==> src/rtl/core_pkg.sv <==
// core_pkg: shared fetch types and constants
package core_pkg;
  localparam int XLEN = 32;
  localparam logic [XLEN-1:0] NOP_INSTR = 32'h0000_0013;
  typedef enum logic {BOOT, FETCH} fetch_state_t;
endpackage

==> src/rtl/fetch_unit_if.sv <==
// fetch_unit_if: instruction memory request/response bus
interface fetch_unit_if;
  import core_pkg::*;
  logic req;
  logic gnt;
  logic [XLEN-1:0] addr;
  logic rvalid;
  logic [XLEN-1:0] rdata;
  modport master (output req, addr, input gnt, rvalid, rdata);
  modport slave (input req, addr, output gnt, rvalid, rdata);
endinterface

==> src/rtl/fetch_fifo.sv <==
// fetch_fifo: synchronous FIFO with flush and occupancy count
module fetch_fifo #(
  parameter int W = 32,
  parameter int DEPTH = 2
) (
  input  logic clk,
  input  logic rst,
  input  logic flush,
  input  logic push,
  input  logic pop,
  input  logic [W-1:0] din,
  output logic [W-1:0] dout,
  output logic [$clog2(DEPTH):0] count
);
  localparam int AW = $clog2(DEPTH);
  localparam int CW = AW + 1;
  logic [W-1:0] mem [DEPTH];
  logic [AW-1:0] rd, wr;
  logic take;
  assign take = pop && count != 0;
  assign dout = mem[rd];
  // storage is not reset; the count alone decides what is valid
  always_ff @(posedge clk)
    if (push && !flush) mem[wr] <= din;
  // pointers and count; flush empties the queue and drops a same-cycle push
  always_ff @(posedge clk or posedge rst)
    if (rst) begin
      rd <= '0;
      wr <= '0;
      count <= '0;
    end else if (flush) begin
      rd <= '0;
      wr <= '0;
      count <= '0;
    end else begin
      wr <= push ? wr + 1'b1 : wr;
      rd <= take ? rd + 1'b1 : rd;
      count <= count + CW'(push) - CW'(take);
    end
  overflow: assert property (@(posedge clk) disable iff (rst)
    !(push && !flush && !take && count == CW'(DEPTH)));
endmodule

==> src/rtl/fetch_unit.sv <==
// fetch_unit: PC owner, imem requester and in-order instruction buffer (option FETCH_PERF_EN adds perf counters)
module fetch_unit
  import core_pkg::*;
#(
  parameter logic [XLEN-1:0] RESET_PC = 32'h0000_0000,
  parameter int FIFO_DEPTH = 2
) (
  input  logic clk,
  input  logic rst,
  fetch_unit_if.master imem,
  input  logic redirect,
  input  logic [XLEN-1:0] redirect_pc,
  output logic instr_valid,
  input  logic instr_ready,
  output logic [XLEN-1:0] instr,
  output logic [XLEN-1:0] instr_pc,
  output logic misalign
`ifdef FETCH_PERF_EN
  ,
  output logic [31:0] perf_fetched,
  output logic [31:0] perf_killed
`endif
);
  localparam int CW = $clog2(FIFO_DEPTH) + 1;
  fetch_state_t state;
  logic [XLEN-1:0] pc, pc_tag;
  logic [CW-1:0] outstanding, fifo_count, kill;
  logic [CW:0] credit;
  logic [2*XLEN-1:0] head;
  logic issue, push, pop;
  assign credit = {1'b0, outstanding} + {1'b0, fifo_count};
  assign imem.req = state == FETCH && credit < (CW+1)'(FIFO_DEPTH) && !redirect;
  assign imem.addr = pc;
  assign issue = imem.req && imem.gnt;
  assign push = imem.rvalid && kill == 0 && !redirect;
  assign instr_valid = fifo_count != 0;
  assign pop = instr_valid && instr_ready;
  assign instr = instr_valid ? head[2*XLEN-1:XLEN] : NOP_INSTR;
  assign instr_pc = instr_valid ? head[XLEN-1:0] : RESET_PC;
  fetch_fifo #(.W(XLEN), .DEPTH(FIFO_DEPTH)) addr_q (
    .clk(clk), .rst(rst), .flush(1'b0), .push(issue), .pop(imem.rvalid),
    .din(pc), .dout(pc_tag), .count(outstanding)
  );
  fetch_fifo #(.W(2*XLEN), .DEPTH(FIFO_DEPTH)) instr_q (
    .clk(clk), .rst(rst), .flush(redirect), .push(push), .pop(pop),
    .din({imem.rdata, pc_tag}), .dout(head), .count(fifo_count)
  );
  // FSM, PC and kill count; redirect wins and kills whatever stays in flight
  always_ff @(posedge clk or posedge rst)
    if (rst) begin
      state <= BOOT;
      pc <= RESET_PC;
      kill <= '0;
      misalign <= 1'b0;
    end else begin
      state <= FETCH;
      misalign <= redirect && redirect_pc[1:0] != 2'b00;
      pc <= redirect ? {redirect_pc[XLEN-1:2], 2'b00} : issue ? pc + 32'd4 : pc;
      kill <= redirect ? outstanding - CW'(imem.rvalid) : (imem.rvalid && kill != 0) ? kill - 1'b1 : kill;
    end
`ifdef FETCH_PERF_EN
  logic [CW:0] killed_now;
  logic [32:0] f_sum, k_sum;
  // words lost this cycle: flushed entries plus a dropped or killed response
  always_comb begin
    killed_now = redirect ? {1'b0, fifo_count} - (CW+1)'(pop) + (CW+1)'(imem.rvalid)
                          : (CW+1)'(imem.rvalid && kill != 0);
    f_sum = {1'b0, perf_fetched} + 33'(push);
    k_sum = {1'b0, perf_killed} + 33'(killed_now);
  end
  // saturating performance counters
  always_ff @(posedge clk or posedge rst)
    if (rst) begin
      perf_fetched <= '0;
      perf_killed <= '0;
    end else begin
      perf_fetched <= f_sum[32] ? '1 : f_sum[31:0];
      perf_killed <= k_sum[32] ? '1 : k_sum[31:0];
    end
`endif
endmodule

==> src/flat_wrapper.sv <==
// flat-port wrapper written by rule: the top's interface ports become plain ports
module fetch_unit_flat import core_pkg::*;
#(
  parameter logic [XLEN-1:0] RESET_PC = 32'h0000_0000,
  parameter int FIFO_DEPTH = 2
)
  (clk, rst, redirect, redirect_pc, instr_valid, instr_ready, instr, instr_pc, misalign, imem_req, imem_addr, imem_gnt, imem_rvalid, imem_rdata);
  fetch_unit_if imem_i ();
  input  logic clk;
  input  logic rst;
  input  logic redirect;
  input  logic [XLEN-1:0] redirect_pc;
  output logic instr_valid;
  input  logic instr_ready;
  output logic [XLEN-1:0] instr;
  output logic [XLEN-1:0] instr_pc;
  output logic misalign;
  output wire logic [$bits(imem_i.req)-1:0] imem_req;
  output wire logic [$bits(imem_i.addr)-1:0] imem_addr;
  input wire logic [$bits(imem_i.gnt)-1:0] imem_gnt;
  input wire logic [$bits(imem_i.rvalid)-1:0] imem_rvalid;
  input wire logic [$bits(imem_i.rdata)-1:0] imem_rdata;
  assign imem_req = imem_i.req;
  assign imem_addr = imem_i.addr;
  assign imem_i.gnt = imem_gnt;
  assign imem_i.rvalid = imem_rvalid;
  assign imem_i.rdata = imem_rdata;
  fetch_unit #(.RESET_PC(RESET_PC), .FIFO_DEPTH(FIFO_DEPTH)) u_core (.clk(clk), .rst(rst), .imem(imem_i), .redirect(redirect), .redirect_pc(redirect_pc), .instr_valid(instr_valid), .instr_ready(instr_ready), .instr(instr), .instr_pc(instr_pc), .misalign(misalign));
endmodule
==> config.mk <==
export PLATFORM = asap7
export DESIGN_NAME = fetch_unit_flat
export DESIGN_NICKNAME = d
export VERILOG_FILES = /design/src/rtl/core_pkg.sv /design/src/rtl/fetch_unit_if.sv /design/src/rtl/fetch_fifo.sv /design/src/rtl/fetch_unit.sv /design/src/flat_wrapper.sv
export SDC_FILE = /design/constraint.sdc
export NUM_CORES = 1
export LEC_CHECK = 0
export ABC_AREA = 0
export BUFFER_PORTS_ARGS = -buffer_cell BUFx2_ASAP7_75t_R
export CAP_MARGIN = 10
export CORE_MARGIN = 1
export CORE_UTILIZATION = 58
export CORNER = TC
export DETAILED_ROUTE_END_ITERATION = 12
export GPL_ROUTABILITY_DRIVEN = 0
export GPL_TIMING_DRIVEN = 0
export HOLD_SLACK_MARGIN = 15.0
export PLACE_DENSITY_LB_ADDON = 0.1
export SLEW_MARGIN = 20
export SYNTH_ARGS = -nofsm -noshare
export SYNTH_HDL_FRONTEND = slang
export SYNTH_SLANG_ARGS = --single-unit
==> constraint.sdc <==
# times in ps, capacitances in fF
create_clock -name clk -period 408 [get_ports clk]
set_input_delay 20.4 -clock clk [delete_from_list [all_inputs] [get_ports clk]]
set_output_delay 20.4 -clock clk [all_outputs]
set_load 10 [all_outputs]
==> results of run 1 <==
final cells by class:
cell class                      instances  area [µm²]  share of cell area, %
Inverter                              136        5.96                   2.95
Tap cell                              118        3.44                   1.70
Clock inverter                          2       0.146                 0.0721
Multi-Input combinational cell        739        70.7                   35.0
Timing Repair Buffer                  502        36.8                   18.2
Tie cell                               47        2.06                   1.02
Sequential cell                       226        69.6                   34.4
Buffer                                 93        6.87                   3.40
Clock buffer                           46        6.62                   3.28
kinds of logic (layout without fill, tap and decap cells):
| kind of cell | after synthesis | after routing | share of synthesized area (%) |
|---|---|---|---|
| xor+xnor | 8 | 8 | 0.838 |
| compound gates | 363 | 363 | 23.8 |
| flops | 226 | 226 | 45.4 |
| simple gates | 368 | 368 | 21.5 |
| buf+inv | 229 | 779 | 8.37 |
| other cells | 2 | 47 | 0.0571 |
power breakdown:
| group | total, µW | switching [µW] | internal [µW] |
|---|---|---|---|
| clock network | 529 | 232 | 296 |
| logic | 1420 | 736 | 679 |
| registers | 1380 | 215 | 1170 |
cells in the final DEF (no fill, tap or decap), types with 11 or more instances in the layout:
master | netlist | layout
INVx1 | 136 | 135
AO32x1 | 14 | 14
BUFx2 | 91 | 598
OA21x2 | 96 | 96
OA211x2 | 62 | 62
NOR2x1 | 141 | 141
TIEHIx1 | 1 | 43
OR3x1 | 46 | 46
DFFHQNx1 | 184 | 184
DFFASRHQNx1 | 42 | 42
AO21x1 | 166 | 166
OAI21x1 | 11 | 11
OR4x1 | 11 | 11
NAND2x1 | 129 | 128
AND2x2 | 13 | 13
BUFx8 | 0 | 24
state kept, by name, indices dropped and copies added (netlist names):
name                  cells
u_core.kill               2
u_core.addr_q.rd          1
u_core.state              1
u_core.imem.addr         30
u_core.instr_q.count      2
u_core.instr_q.rd         1
u_core.instr_q.mem      124
u_core.instr_q.wr         1
u_core.addr_q.mem        60
u_core.misalign           1
u_core.addr_q.wr          1
u_core.addr_q.count       2
timing repair:
item                                   in CTS  in global routing
gates resized for setup                     0                  1
hold buffers                              317                 21
endpoints found under the hold margin     146                 11
setup endpoints to repair                   0                  2
worst min path at each step:
| stage | start | to | slack, ps |
|---|---|---|---|
| CTS | redirect_pc[0] | u_core.misalign$_DFF_PP0_ | -42 |
| global placement | imem_rdata[27] | u_core.instr_q.mem[0][59]$_DFFE_PP_ | 47 |
| global route | redirect_pc[25] | u_core.imem.addr[25]$_DFFE_PP0P_ | 16 |
| detailed placement | imem_rdata[10] | u_core.instr_q.mem[0][42]$_DFFE_PP_ | 47 |
| floorplan | imem_rdata[31] | u_core.instr_q.mem[0][63]$_DFFE_PP_ | 29 |
| finish | redirect_pc[31] | u_core.imem.addr[31]$_DFFE_PP0P_ | 21 |
worst max-delay path, delay by kind of cell (launching register included):
kind / cells / cell delay (ps)
buf+inv: 4 / 150
flops: 1 / 59
compound gates: 1 / 39
simple gates: 1 / 16
stage by stage:
| step | cells | power, µW | setup slack (ps) | hold slack [ps] | utilization (%) |
|---|---|---|---|---|---|
| after floorplan | 1241 | 2500 | 98.9 | 28.6 | - |
| after global placement | 1522 | 2670 | 80.2 | 46.7 | 66.0 |
| after detailed placement | 1523 | 2690 | 75.7 | 46.9 | 66.1 |
| after CTS | 1888 | 3300 | 13.5 | -41.6 | 77.7 |
| after global routing | 1909 | 3420 | 11.0 | 16.2 | 78.3 |
| final | 1909 | 3320 | 22.3 | 20.7 | 78.3 |
metal layers:
metal	vias up	track usage (%)	wire length, µm
M2	6936	29.9	1290
M6	0	0	0
M1	5064	-	-
M4	124	2.85	485
M5	0	2.88	113
M3	1044	28.6	1950
M7	-	0	0
==> flow_summary.json, run 1 <==
{
  "cts_max_level": 1,
  "cts_buffers": 26,
  "placed_area_um2": 171,
  "cp_slowest_cell": "DFFASRHQNx1",
  "synth.top_cells.by_count": "DFFHQNx1, AO21x1, NOR2x1, INVx1, NAND2x1",
  "die_height_um": 18.2,
  "worstMarginPinSlew_ps": 110,
  "start_kind": "flop",
  "cp.required_ps": 388,
  "synth_area_leaders": "DFFHQNx1, DFFASRHQNx1, AO21x1",
  "via_count": 13168,
  "wl_per_cell_um": 2.01,
  "design_area_um2": 202,
  "async_reset_ff_share_pct": 18.6,
  "die_w_um": 18.2,
  "drt-initial-drc-count": 268,
  "rrSetupSlack_ps": 43,
  "io_buffers": 163,
  "hold_violations": 0,
  "post_drt_via_cell_ratio": 6.90,
  "gr-total-overflow": 0,
  "cpMostUsedCell": "BUFx2",
  "timing.rr.end": "u_core.imem.addr[24]$_DFFE_PP0P_",
  "cts_buffer_depth": 3,
  "layout-drive-gt1-share_pct": 46.2,
  "path_clk_slew_ps": 17,
  "p_leak_uw": 0.165,
  "grt.total_usage_pct": 13.2,
  "first_global_vias": 12220,
  "dp_hpwl_um": 2360,
  "maxCapViolCount": 0,
  "core_um2": 258,
  "min_period_over_period_pct": 94.5,
  "clk_latency_ps": 99,
  "yosysMostFrequentCell": "DFFHQNx1",
  "peakVddDrop_v": 0.00943,
  "wl_um": 3830,
  "drv_slew": 0,
  "hold_depth": 6,
  "path_max_fanout": 10,
  "yosysWarnings": 1,
  "dieArea_um2": 333,
  "netlist.area_leader.share_pct": 35.0,
  "setup-tns-final_ps": 0,
  "cts_tree": "built",
  "yosys.area.top_type": "DFFHQNx1",
  "reg2reg_depth": 8,
  "synth_seq_area_share_pct": 45.4,
  "crit_arrival_ps": 365,
  "max_clock_freq_ghz": 2.59,
  "ant_nets": 0,
  "status": "finished, final reports clean",
  "start_util_pct": 59.3,
  "grt_start_max_net_pins": 24,
  "maxSlewHeadroom_pct": 65.6,
  "max_stage_delay_ps": 59,
  "path_cells": "BUFx2 > BUFx2 > BUFx2 > NAND2x1 > OA211x2 > BUFx2",
  "grt_pass1_wl_um": 5950,
  "setup_viol": 0,
  "crit_type": "flop to output port",
  "ios": 169,
  "post_cts.repair.setup_buffers": 0,
  "synth_ff_type": "DFFHQNx1",
  "post-route-min-period_ps": 386,
  "cts_sinks": 226,
  "cts_root_buffer": "BUFx4",
  "avgSynthCellArea_um2": 0.128,
  "rsz0062_at_grt": "no",
  "fillerInstances": 1136,
  "syn-cell-area_um2": 153,
  "powerDensity_nw_per_um2": 16400,
  "crit_path_end": "instr[13]",
  "cp-end-kind": "output port",
  "hp-class": "input port to flop",
  "dr.pass1.iters": 4,
  "remaining_drc_errors": 0,
  "antennaDiodeCount": 0,
  "synth_cells": 1196,
  "rows": 59,
  "ys_ff_latch": 226,
  "yosys.cell_types.count": 30,
  "synthToLayoutAreaGrowth_pct": 32.0,
  "reg2reg_from": "u_core.instr_q.count[0]$_DFF_PP0_",
  "finClkSkew_ps": 8.59,
  "startpoint": "u_core.instr_q.rd$_DFFE_PP0P_",
  "final_nets": 1841
}
No activity file was read; power rests on OpenSTA's default activity.
==> run 2: changes to the inputs <==
--- a/config.mk
+++ b/config.mk
@@ -9,14 +9,13 @@
 export BUFFER_PORTS_ARGS = -buffer_cell BUFx2_ASAP7_75t_R
 export CAP_MARGIN = 10
 export CORE_MARGIN = 1
-export CORE_UTILIZATION = 58
+export CORE_UTILIZATION = 35
 export CORNER = TC
 export DETAILED_ROUTE_END_ITERATION = 12
 export GPL_ROUTABILITY_DRIVEN = 0
 export GPL_TIMING_DRIVEN = 0
 export HOLD_SLACK_MARGIN = 15.0
 export PLACE_DENSITY_LB_ADDON = 0.1
-export SLEW_MARGIN = 20
 export SYNTH_ARGS = -nofsm -noshare
 export SYNTH_HDL_FRONTEND = slang
 export SYNTH_SLANG_ARGS = --single-unit
==> flow_summary.json, run 2 (synthesized netlist as in run 1, its figures left out) <==
{
  "rsz0062_at_grt": "no",
  "clk_latency_ps": 101,
  "cp.required_ps": 388,
  "wl_per_cell_um": 2.10,
  "setup_viol": 0,
  "crit_arrival_ps": 359,
  "path_max_fanout": 10,
  "io_buffers": 163,
  "min_period_over_period_pct": 93.0,
  "dr.pass1.iters": 3,
  "maxCapViolCount": 0,
  "die_w_um": 22.9,
  "grt_pass1_wl_um": 6320,
  "hold_violations": 0,
  "rows": 77,
  "peakVddDrop_v": 0.00584,
  "cts_max_level": 1,
  "start_kind": "flop",
  "first_global_vias": 11839,
  "cts_tree": "built",
  "drv_slew": 0,
  "remaining_drc_errors": 0,
  "path_clk_slew_ps": 17,
  "antennaDiodeCount": 0,
  "hp-class": "input port to flop",
  "max_clock_freq_ghz": 2.63,
  "final_cell_mix": "BUFx2, DFFHQNx1, AO21x1",
  "setup-tns-final_ps": 0,
  "p_leak_uw": 0.166,
  "synthToLayoutAreaGrowth_pct": 33.5,
  "final_common_cell": "BUFx2",
  "die_height_um": 22.9,
  "final_cells": 1959,
  "ant_nets": 0,
  "final_nets": 1854,
  "post-route-util_pct": 47.2,
  "layout-drive-gt1-share_pct": 46.6,
  "cp-end-kind": "output port",
  "cts_root_buffer": "BUFx4",
  "crit_type": "flop to output port",
  "ios": 169,
  "power_uw": 3340,
  "cts_sinks": 226,
  "wl_um": 4120,
  "drt-initial-drc-count": 226,
  "post_cts.repair.setup_buffers": 0,
  "post-route-min-period_ps": 380,
  "worstMarginPinSlew_ps": 110,
  "cts_buffers": 29,
  "via_count": 12692,
  "largest_reg_flops": 124,
  "rrSetupSlack_ps": 43,
  "finClkSkew_ps": 8.20,
  "dp.cells": 1559,
  "grt.total_usage_pct": 9.28,
  "status": "finished, final reports clean",
  "core_um2": 433,
  "hold-worst-slack_ps": 22.1,
  "dp_hpwl_um": 2790,
  "cts_buffer_depth": 3,
  "top_register": "u_core.instr_q.mem",
  "start_util_pct": 35.3,
  "post_drt_via_cell_ratio": 6.48,
  "powerDensity_nw_per_um2": 16400,
  "dieArea_um2": 525,
  "maxSlewHeadroom_pct": 65.8,
  "grt_start_max_net_pins": 24,
  "gr-total-overflow": 0
}
-- run 2: changes by cell type in the layout (fill, tap and decap cells not counted), sizes merged --
| cell | before | now |
|---|---|---|
| BUF | 641 | 657 |
| INV | 138 | 136 |
-- run 2: final cells by class --
class	instances	area (µm²)
Tie cell	47	2.06
Tap cell	154	4.49
Multi-Input combinational cell	739	70.7
Fill cell	2332	229
Timing Repair Buffer	512	37.5
Buffer	93	6.90
Clock buffer	52	7.16
Sequential cell	226	69.6
Inverter	136	5.96
-- run 2: routing by layer --
| layer | track usage, % | share of wire (%) | routed length (µm) | up-vias |
|---|---|---|---|---|
| M3 | 19.2 | 49 | 2000 | 618 |
| M1 | - | - | - | 5091 |
| M2 | 22.1 | 41 | 1690 | 6878 |
| M6 | 0 | 0 | 0 | 0 |
| M4 | 2.13 | 7.6 | 311 | 105 |
| M7 | 0 | 0 | 0 | - |
| M5 | 1.60 | 2.6 | 105 | 0 |
-- run 2: metrics by stage --
step	setup slack [ps]	cell area [µm²]
final	28.4	204
after global routing	5.71	204
after CTS	11.6	203
after detailed placement	66.9	172
after global placement	69.6	171
after floorplan	98.9	155
-- run 2: worst paths after layout --
path	end	cells past startpoint	start
setup / recovery	instr[14]	6	u_core.instr_q.rd$_DFFE_PP0P_
hold / removal	u_core.imem.addr[17]$_DFFE_PP0P_	7	redirect_pc[17]
setup reg to reg	u_core.imem.addr[24]$_DFFE_PP0P_	8	u_core.instr_q.count[0]$_DFF_PP0_
hold reg to reg	u_core.addr_q.mem[0][3]$_DFFE_PP_	2	u_core.addr_q.mem[0][3]$_DFFE_PP_
max in group asynchronous	u_core.imem.addr[5]$_DFFE_PP0P_	8	rst
min in group asynchronous	u_core.imem.addr[20]$_DFFE_PP0P_	8	rst
-- run 2: what timing repair did --
| item | 4_1_cts | 5_1_grt |
|---|---|---|
| pin swaps | 0 | 0 |
| endpoints found under the setup margin | 5 | 19 |
| hold buffers | 324 | 24 |
| hold endpoints to repair | 146 | 14 |
| gates resized for setup | 1 | 2 |
-- run 2: critical path, cell delays in order, from the launching register on --
cell and delay [ps]:
DFFASRHQNx1 60, BUFx2 29, BUFx2 36, BUFx3 39, NAND2x1 12, OA211x2 38
BUFx2 36
-- run 2: power by group --
group	total, µW	internal [µW]	switching [µW]
combinational	1410	680	732
clock	555	316	240
sequential	1370	1170	207
total	3340	2160	1180
==> run 3: changes to the inputs <==
--- a/config.mk
+++ b/config.mk
@@ -8,9 +8,9 @@
 export ABC_AREA = 0
 export BUFFER_PORTS_ARGS = -buffer_cell BUFx2_ASAP7_75t_R
 export CAP_MARGIN = 10
-export CORE_MARGIN = 1
 export CORE_UTILIZATION = 35
 export CORNER = TC
+export CTS_BUF_LIST = BUFx4_ASAP7_75t_R BUFx8_ASAP7_75t_R
 export DETAILED_ROUTE_END_ITERATION = 12
 export GPL_ROUTABILITY_DRIVEN = 0
 export GPL_TIMING_DRIVEN = 0
==> flow_summary.json, run 3 (synthesized netlist as in run 1, its figures left out) <==
{
  "gr-total-overflow": 0,
  "cp_num_buf_inv": 4,
  "timing.rr.end": "u_core.imem.addr[24]$_DFFE_PP0P_",
  "final_cell_mix": "BUFx2, DFFHQNx1, AO21x1",
  "maxSlewHeadroom_pct": 65.6,
  "hp-start": "instr_ready",
  "finClkSkew_ps": 8.08,
  "top_register": "u_core.instr_q.mem",
  "rrSetupSlack_ps": 42,
  "remaining_drc_errors": 0,
  "layout-drive-gt1-share_pct": 46.6,
  "powerDensity_nw_per_um2": 16500,
  "wl_um": 4110,
  "dr.pass1.iters": 4,
  "start_util_pct": 35.3,
  "reg2reg_depth": 8,
  "cts_sinks": 226,
  "cts_buffer_depth": 3,
  "cp.required_ps": 388,
  "cts_max_level": 1,
  "setup-tns-final_ps": 0,
  "max_clock_freq_ghz": 2.63,
  "post_cts.repair.setup_buffers": 0,
  "crit_arrival_ps": 360,
  "dp_hpwl_um": 2790,
  "grt_start_max_net_pins": 24,
  "drt-initial-drc-count": 236,
  "synthToLayoutAreaGrowth_pct": 33.7,
  "ios": 169,
  "path_delay_family": "buffers and inverters",
  "first_global_vias": 11793,
  "largest_reg_flops": 124,
  "cts_root_buffer": "BUFx4",
  "die_height_um": 22.9,
  "grt.total_usage_pct": 9.26,
  "reg2reg_from": "u_core.instr_q.count[0]$_DFF_PP0_",
  "ant_nets": 0,
  "maxCapViolCount": 0,
  "io_buffers": 163,
  "path_clk_slew_ps": 16,
  "cp-end-kind": "output port",
  "core_um2": 433,
  "cts_tree": "built",
  "antennaDiodeCount": 0,
  "post-route-min-period_ps": 381,
  "max_stage_delay_ps": 61,
  "rows": 77,
  "status": "finished, final reports clean",
  "min_to": "u_core.instr_q.rd$_DFFE_PP0P_",
  "peakVddDrop_v": 0.00587,
  "fillerInstances": 2330,
  "start_kind": "flop",
  "final_nets": 1853,
  "hp-class": "input port to flop",
  "cts_buffers": 29,
  "design_area_um2": 205,
  "placed_area_um2": 172,
  "setup_viol": 0,
  "via_count": 12584,
  "die_w_um": 22.9,
  "wl_per_cell_um": 2.10,
  "grt_pass1_wl_um": 6310,
  "p_leak_uw": 0.167,
  "clk_latency_ps": 101,
  "worstMarginPinSlew_ps": 110,
  "hold_depth": 7,
  "power_uw": 3370,
  "crit_type": "flop to output port",
  "drv_slew": 0,
  "dieArea_um2": 525,
  "min_period_over_period_pct": 93.3,
  "final_common_cell": "BUFx2",
  "cpMostUsedCell": "BUFx2",
  "cp_slowest_cell": "DFFASRHQNx1",
  "rsz0062_at_grt": "no",
  "post-route-util_pct": 47.2,
  "path_max_fanout": 10,
  "path_cells": "BUFx2 > BUFx2 > BUFx3 > NAND2x1 > OA211x2 > BUFx2",
  "hold-worst-slack_ps": 22.5,
  "post_drt_via_cell_ratio": 6.43,
  "hold_violations": 0
}
run 3: changes by cell type in the layout (fill, tap and decap cells not counted), sizes merged:
cell / previous run / this run
BUF: 657 / 654
INV: 136 / 138
run 3: layout make-up:
type / instances / area [µm²] / area share, %
Tap cell: 154 / 4.49 / 2.19
Timing Repair Buffer: 511 / 37.4 / 18.3
Buffer: 93 / 6.90 / 3.37
Clock inverter: 2 / 0.117 / 0.0570
Inverter: 136 / 5.96 / 2.91
Tie cell: 47 / 2.06 / 1.00
Clock buffer: 50 / 7.51 / 3.67
Multi-Input combinational cell: 739 / 70.7 / 34.5
Sequential cell: 226 / 69.6 / 34.0
run 3: worst register-to-register path: stages, from the launching register on:
cell and delay [ps]:
DFFASRHQNx1 55, BUFx2 35, OAI21x1 14, OR5x1 73, BUFx2 54, BUFx2 52
OAI21x1 25, AO21x1 21, BUFx2 17
run 3: metal layers:
| metal | global-route usage, % | vias up | wire, µm |
|---|---|---|---|
| M7 | 0 | - | 0 |
| M6 | 0 | 0 | 0 |
| M5 | 1.45 | 0 | 94 |
| M4 | 2.17 | 101 | 304 |
| M3 | 19.2 | 570 | 2000 |
| M2 | 22.1 | 6824 | 1710 |
| M1 | - | 5089 | - |
run 3: report_power, final:
group / internal, µW / switching, µW / leakage [µW]
sequential: 1170 / 207 / 0.0493
combinational: 680 / 733 / 0.107
clock: 345 / 239 / 0.0100
total: 2190 / 1180 / 0.167
run 3: timing repair:
item	in CTS	in global routing
gates resized for setup	1	2
endpoints found under the hold margin	146	14
endpoints found under the setup margin	6	19
hold buffers	323	24
run 3: how the worst max path moves through the flow:
stage	startpoint	end	slack, ps	cells after the start
after global placement	u_core.instr_q.count[0]$_DFF_PP0_	u_core.imem.addr[24]$_DFFE_PP0P_	70	7
after detailed placement	u_core.instr_q.count[0]$_DFF_PP0_	u_core.imem.addr[19]$_DFFE_PP0P_	67	7
final	u_core.instr_q.rd$_DFFE_PP0P_	instr[12]	27	6
after CTS	u_core.instr_q.rd$_DFFE_PP0P_	instr[28]	11	6
after floorplan	u_core.imem.addr[2]$_DFFE_PP0P_	u_core.imem.addr[20]$_DFFE_PP0P_	99	7
after global routing	u_core.instr_q.rd$_DFFE_PP0P_	instr[16]	5	6
run 3: through the flow:
step	std cells	setup slack, ps
CTS	1934	11.5
global route	1958	5.37
global placement	1558	69.6
finish	1958	27.3
detailed placement	1559	66.9
floorplan	1241	98.9
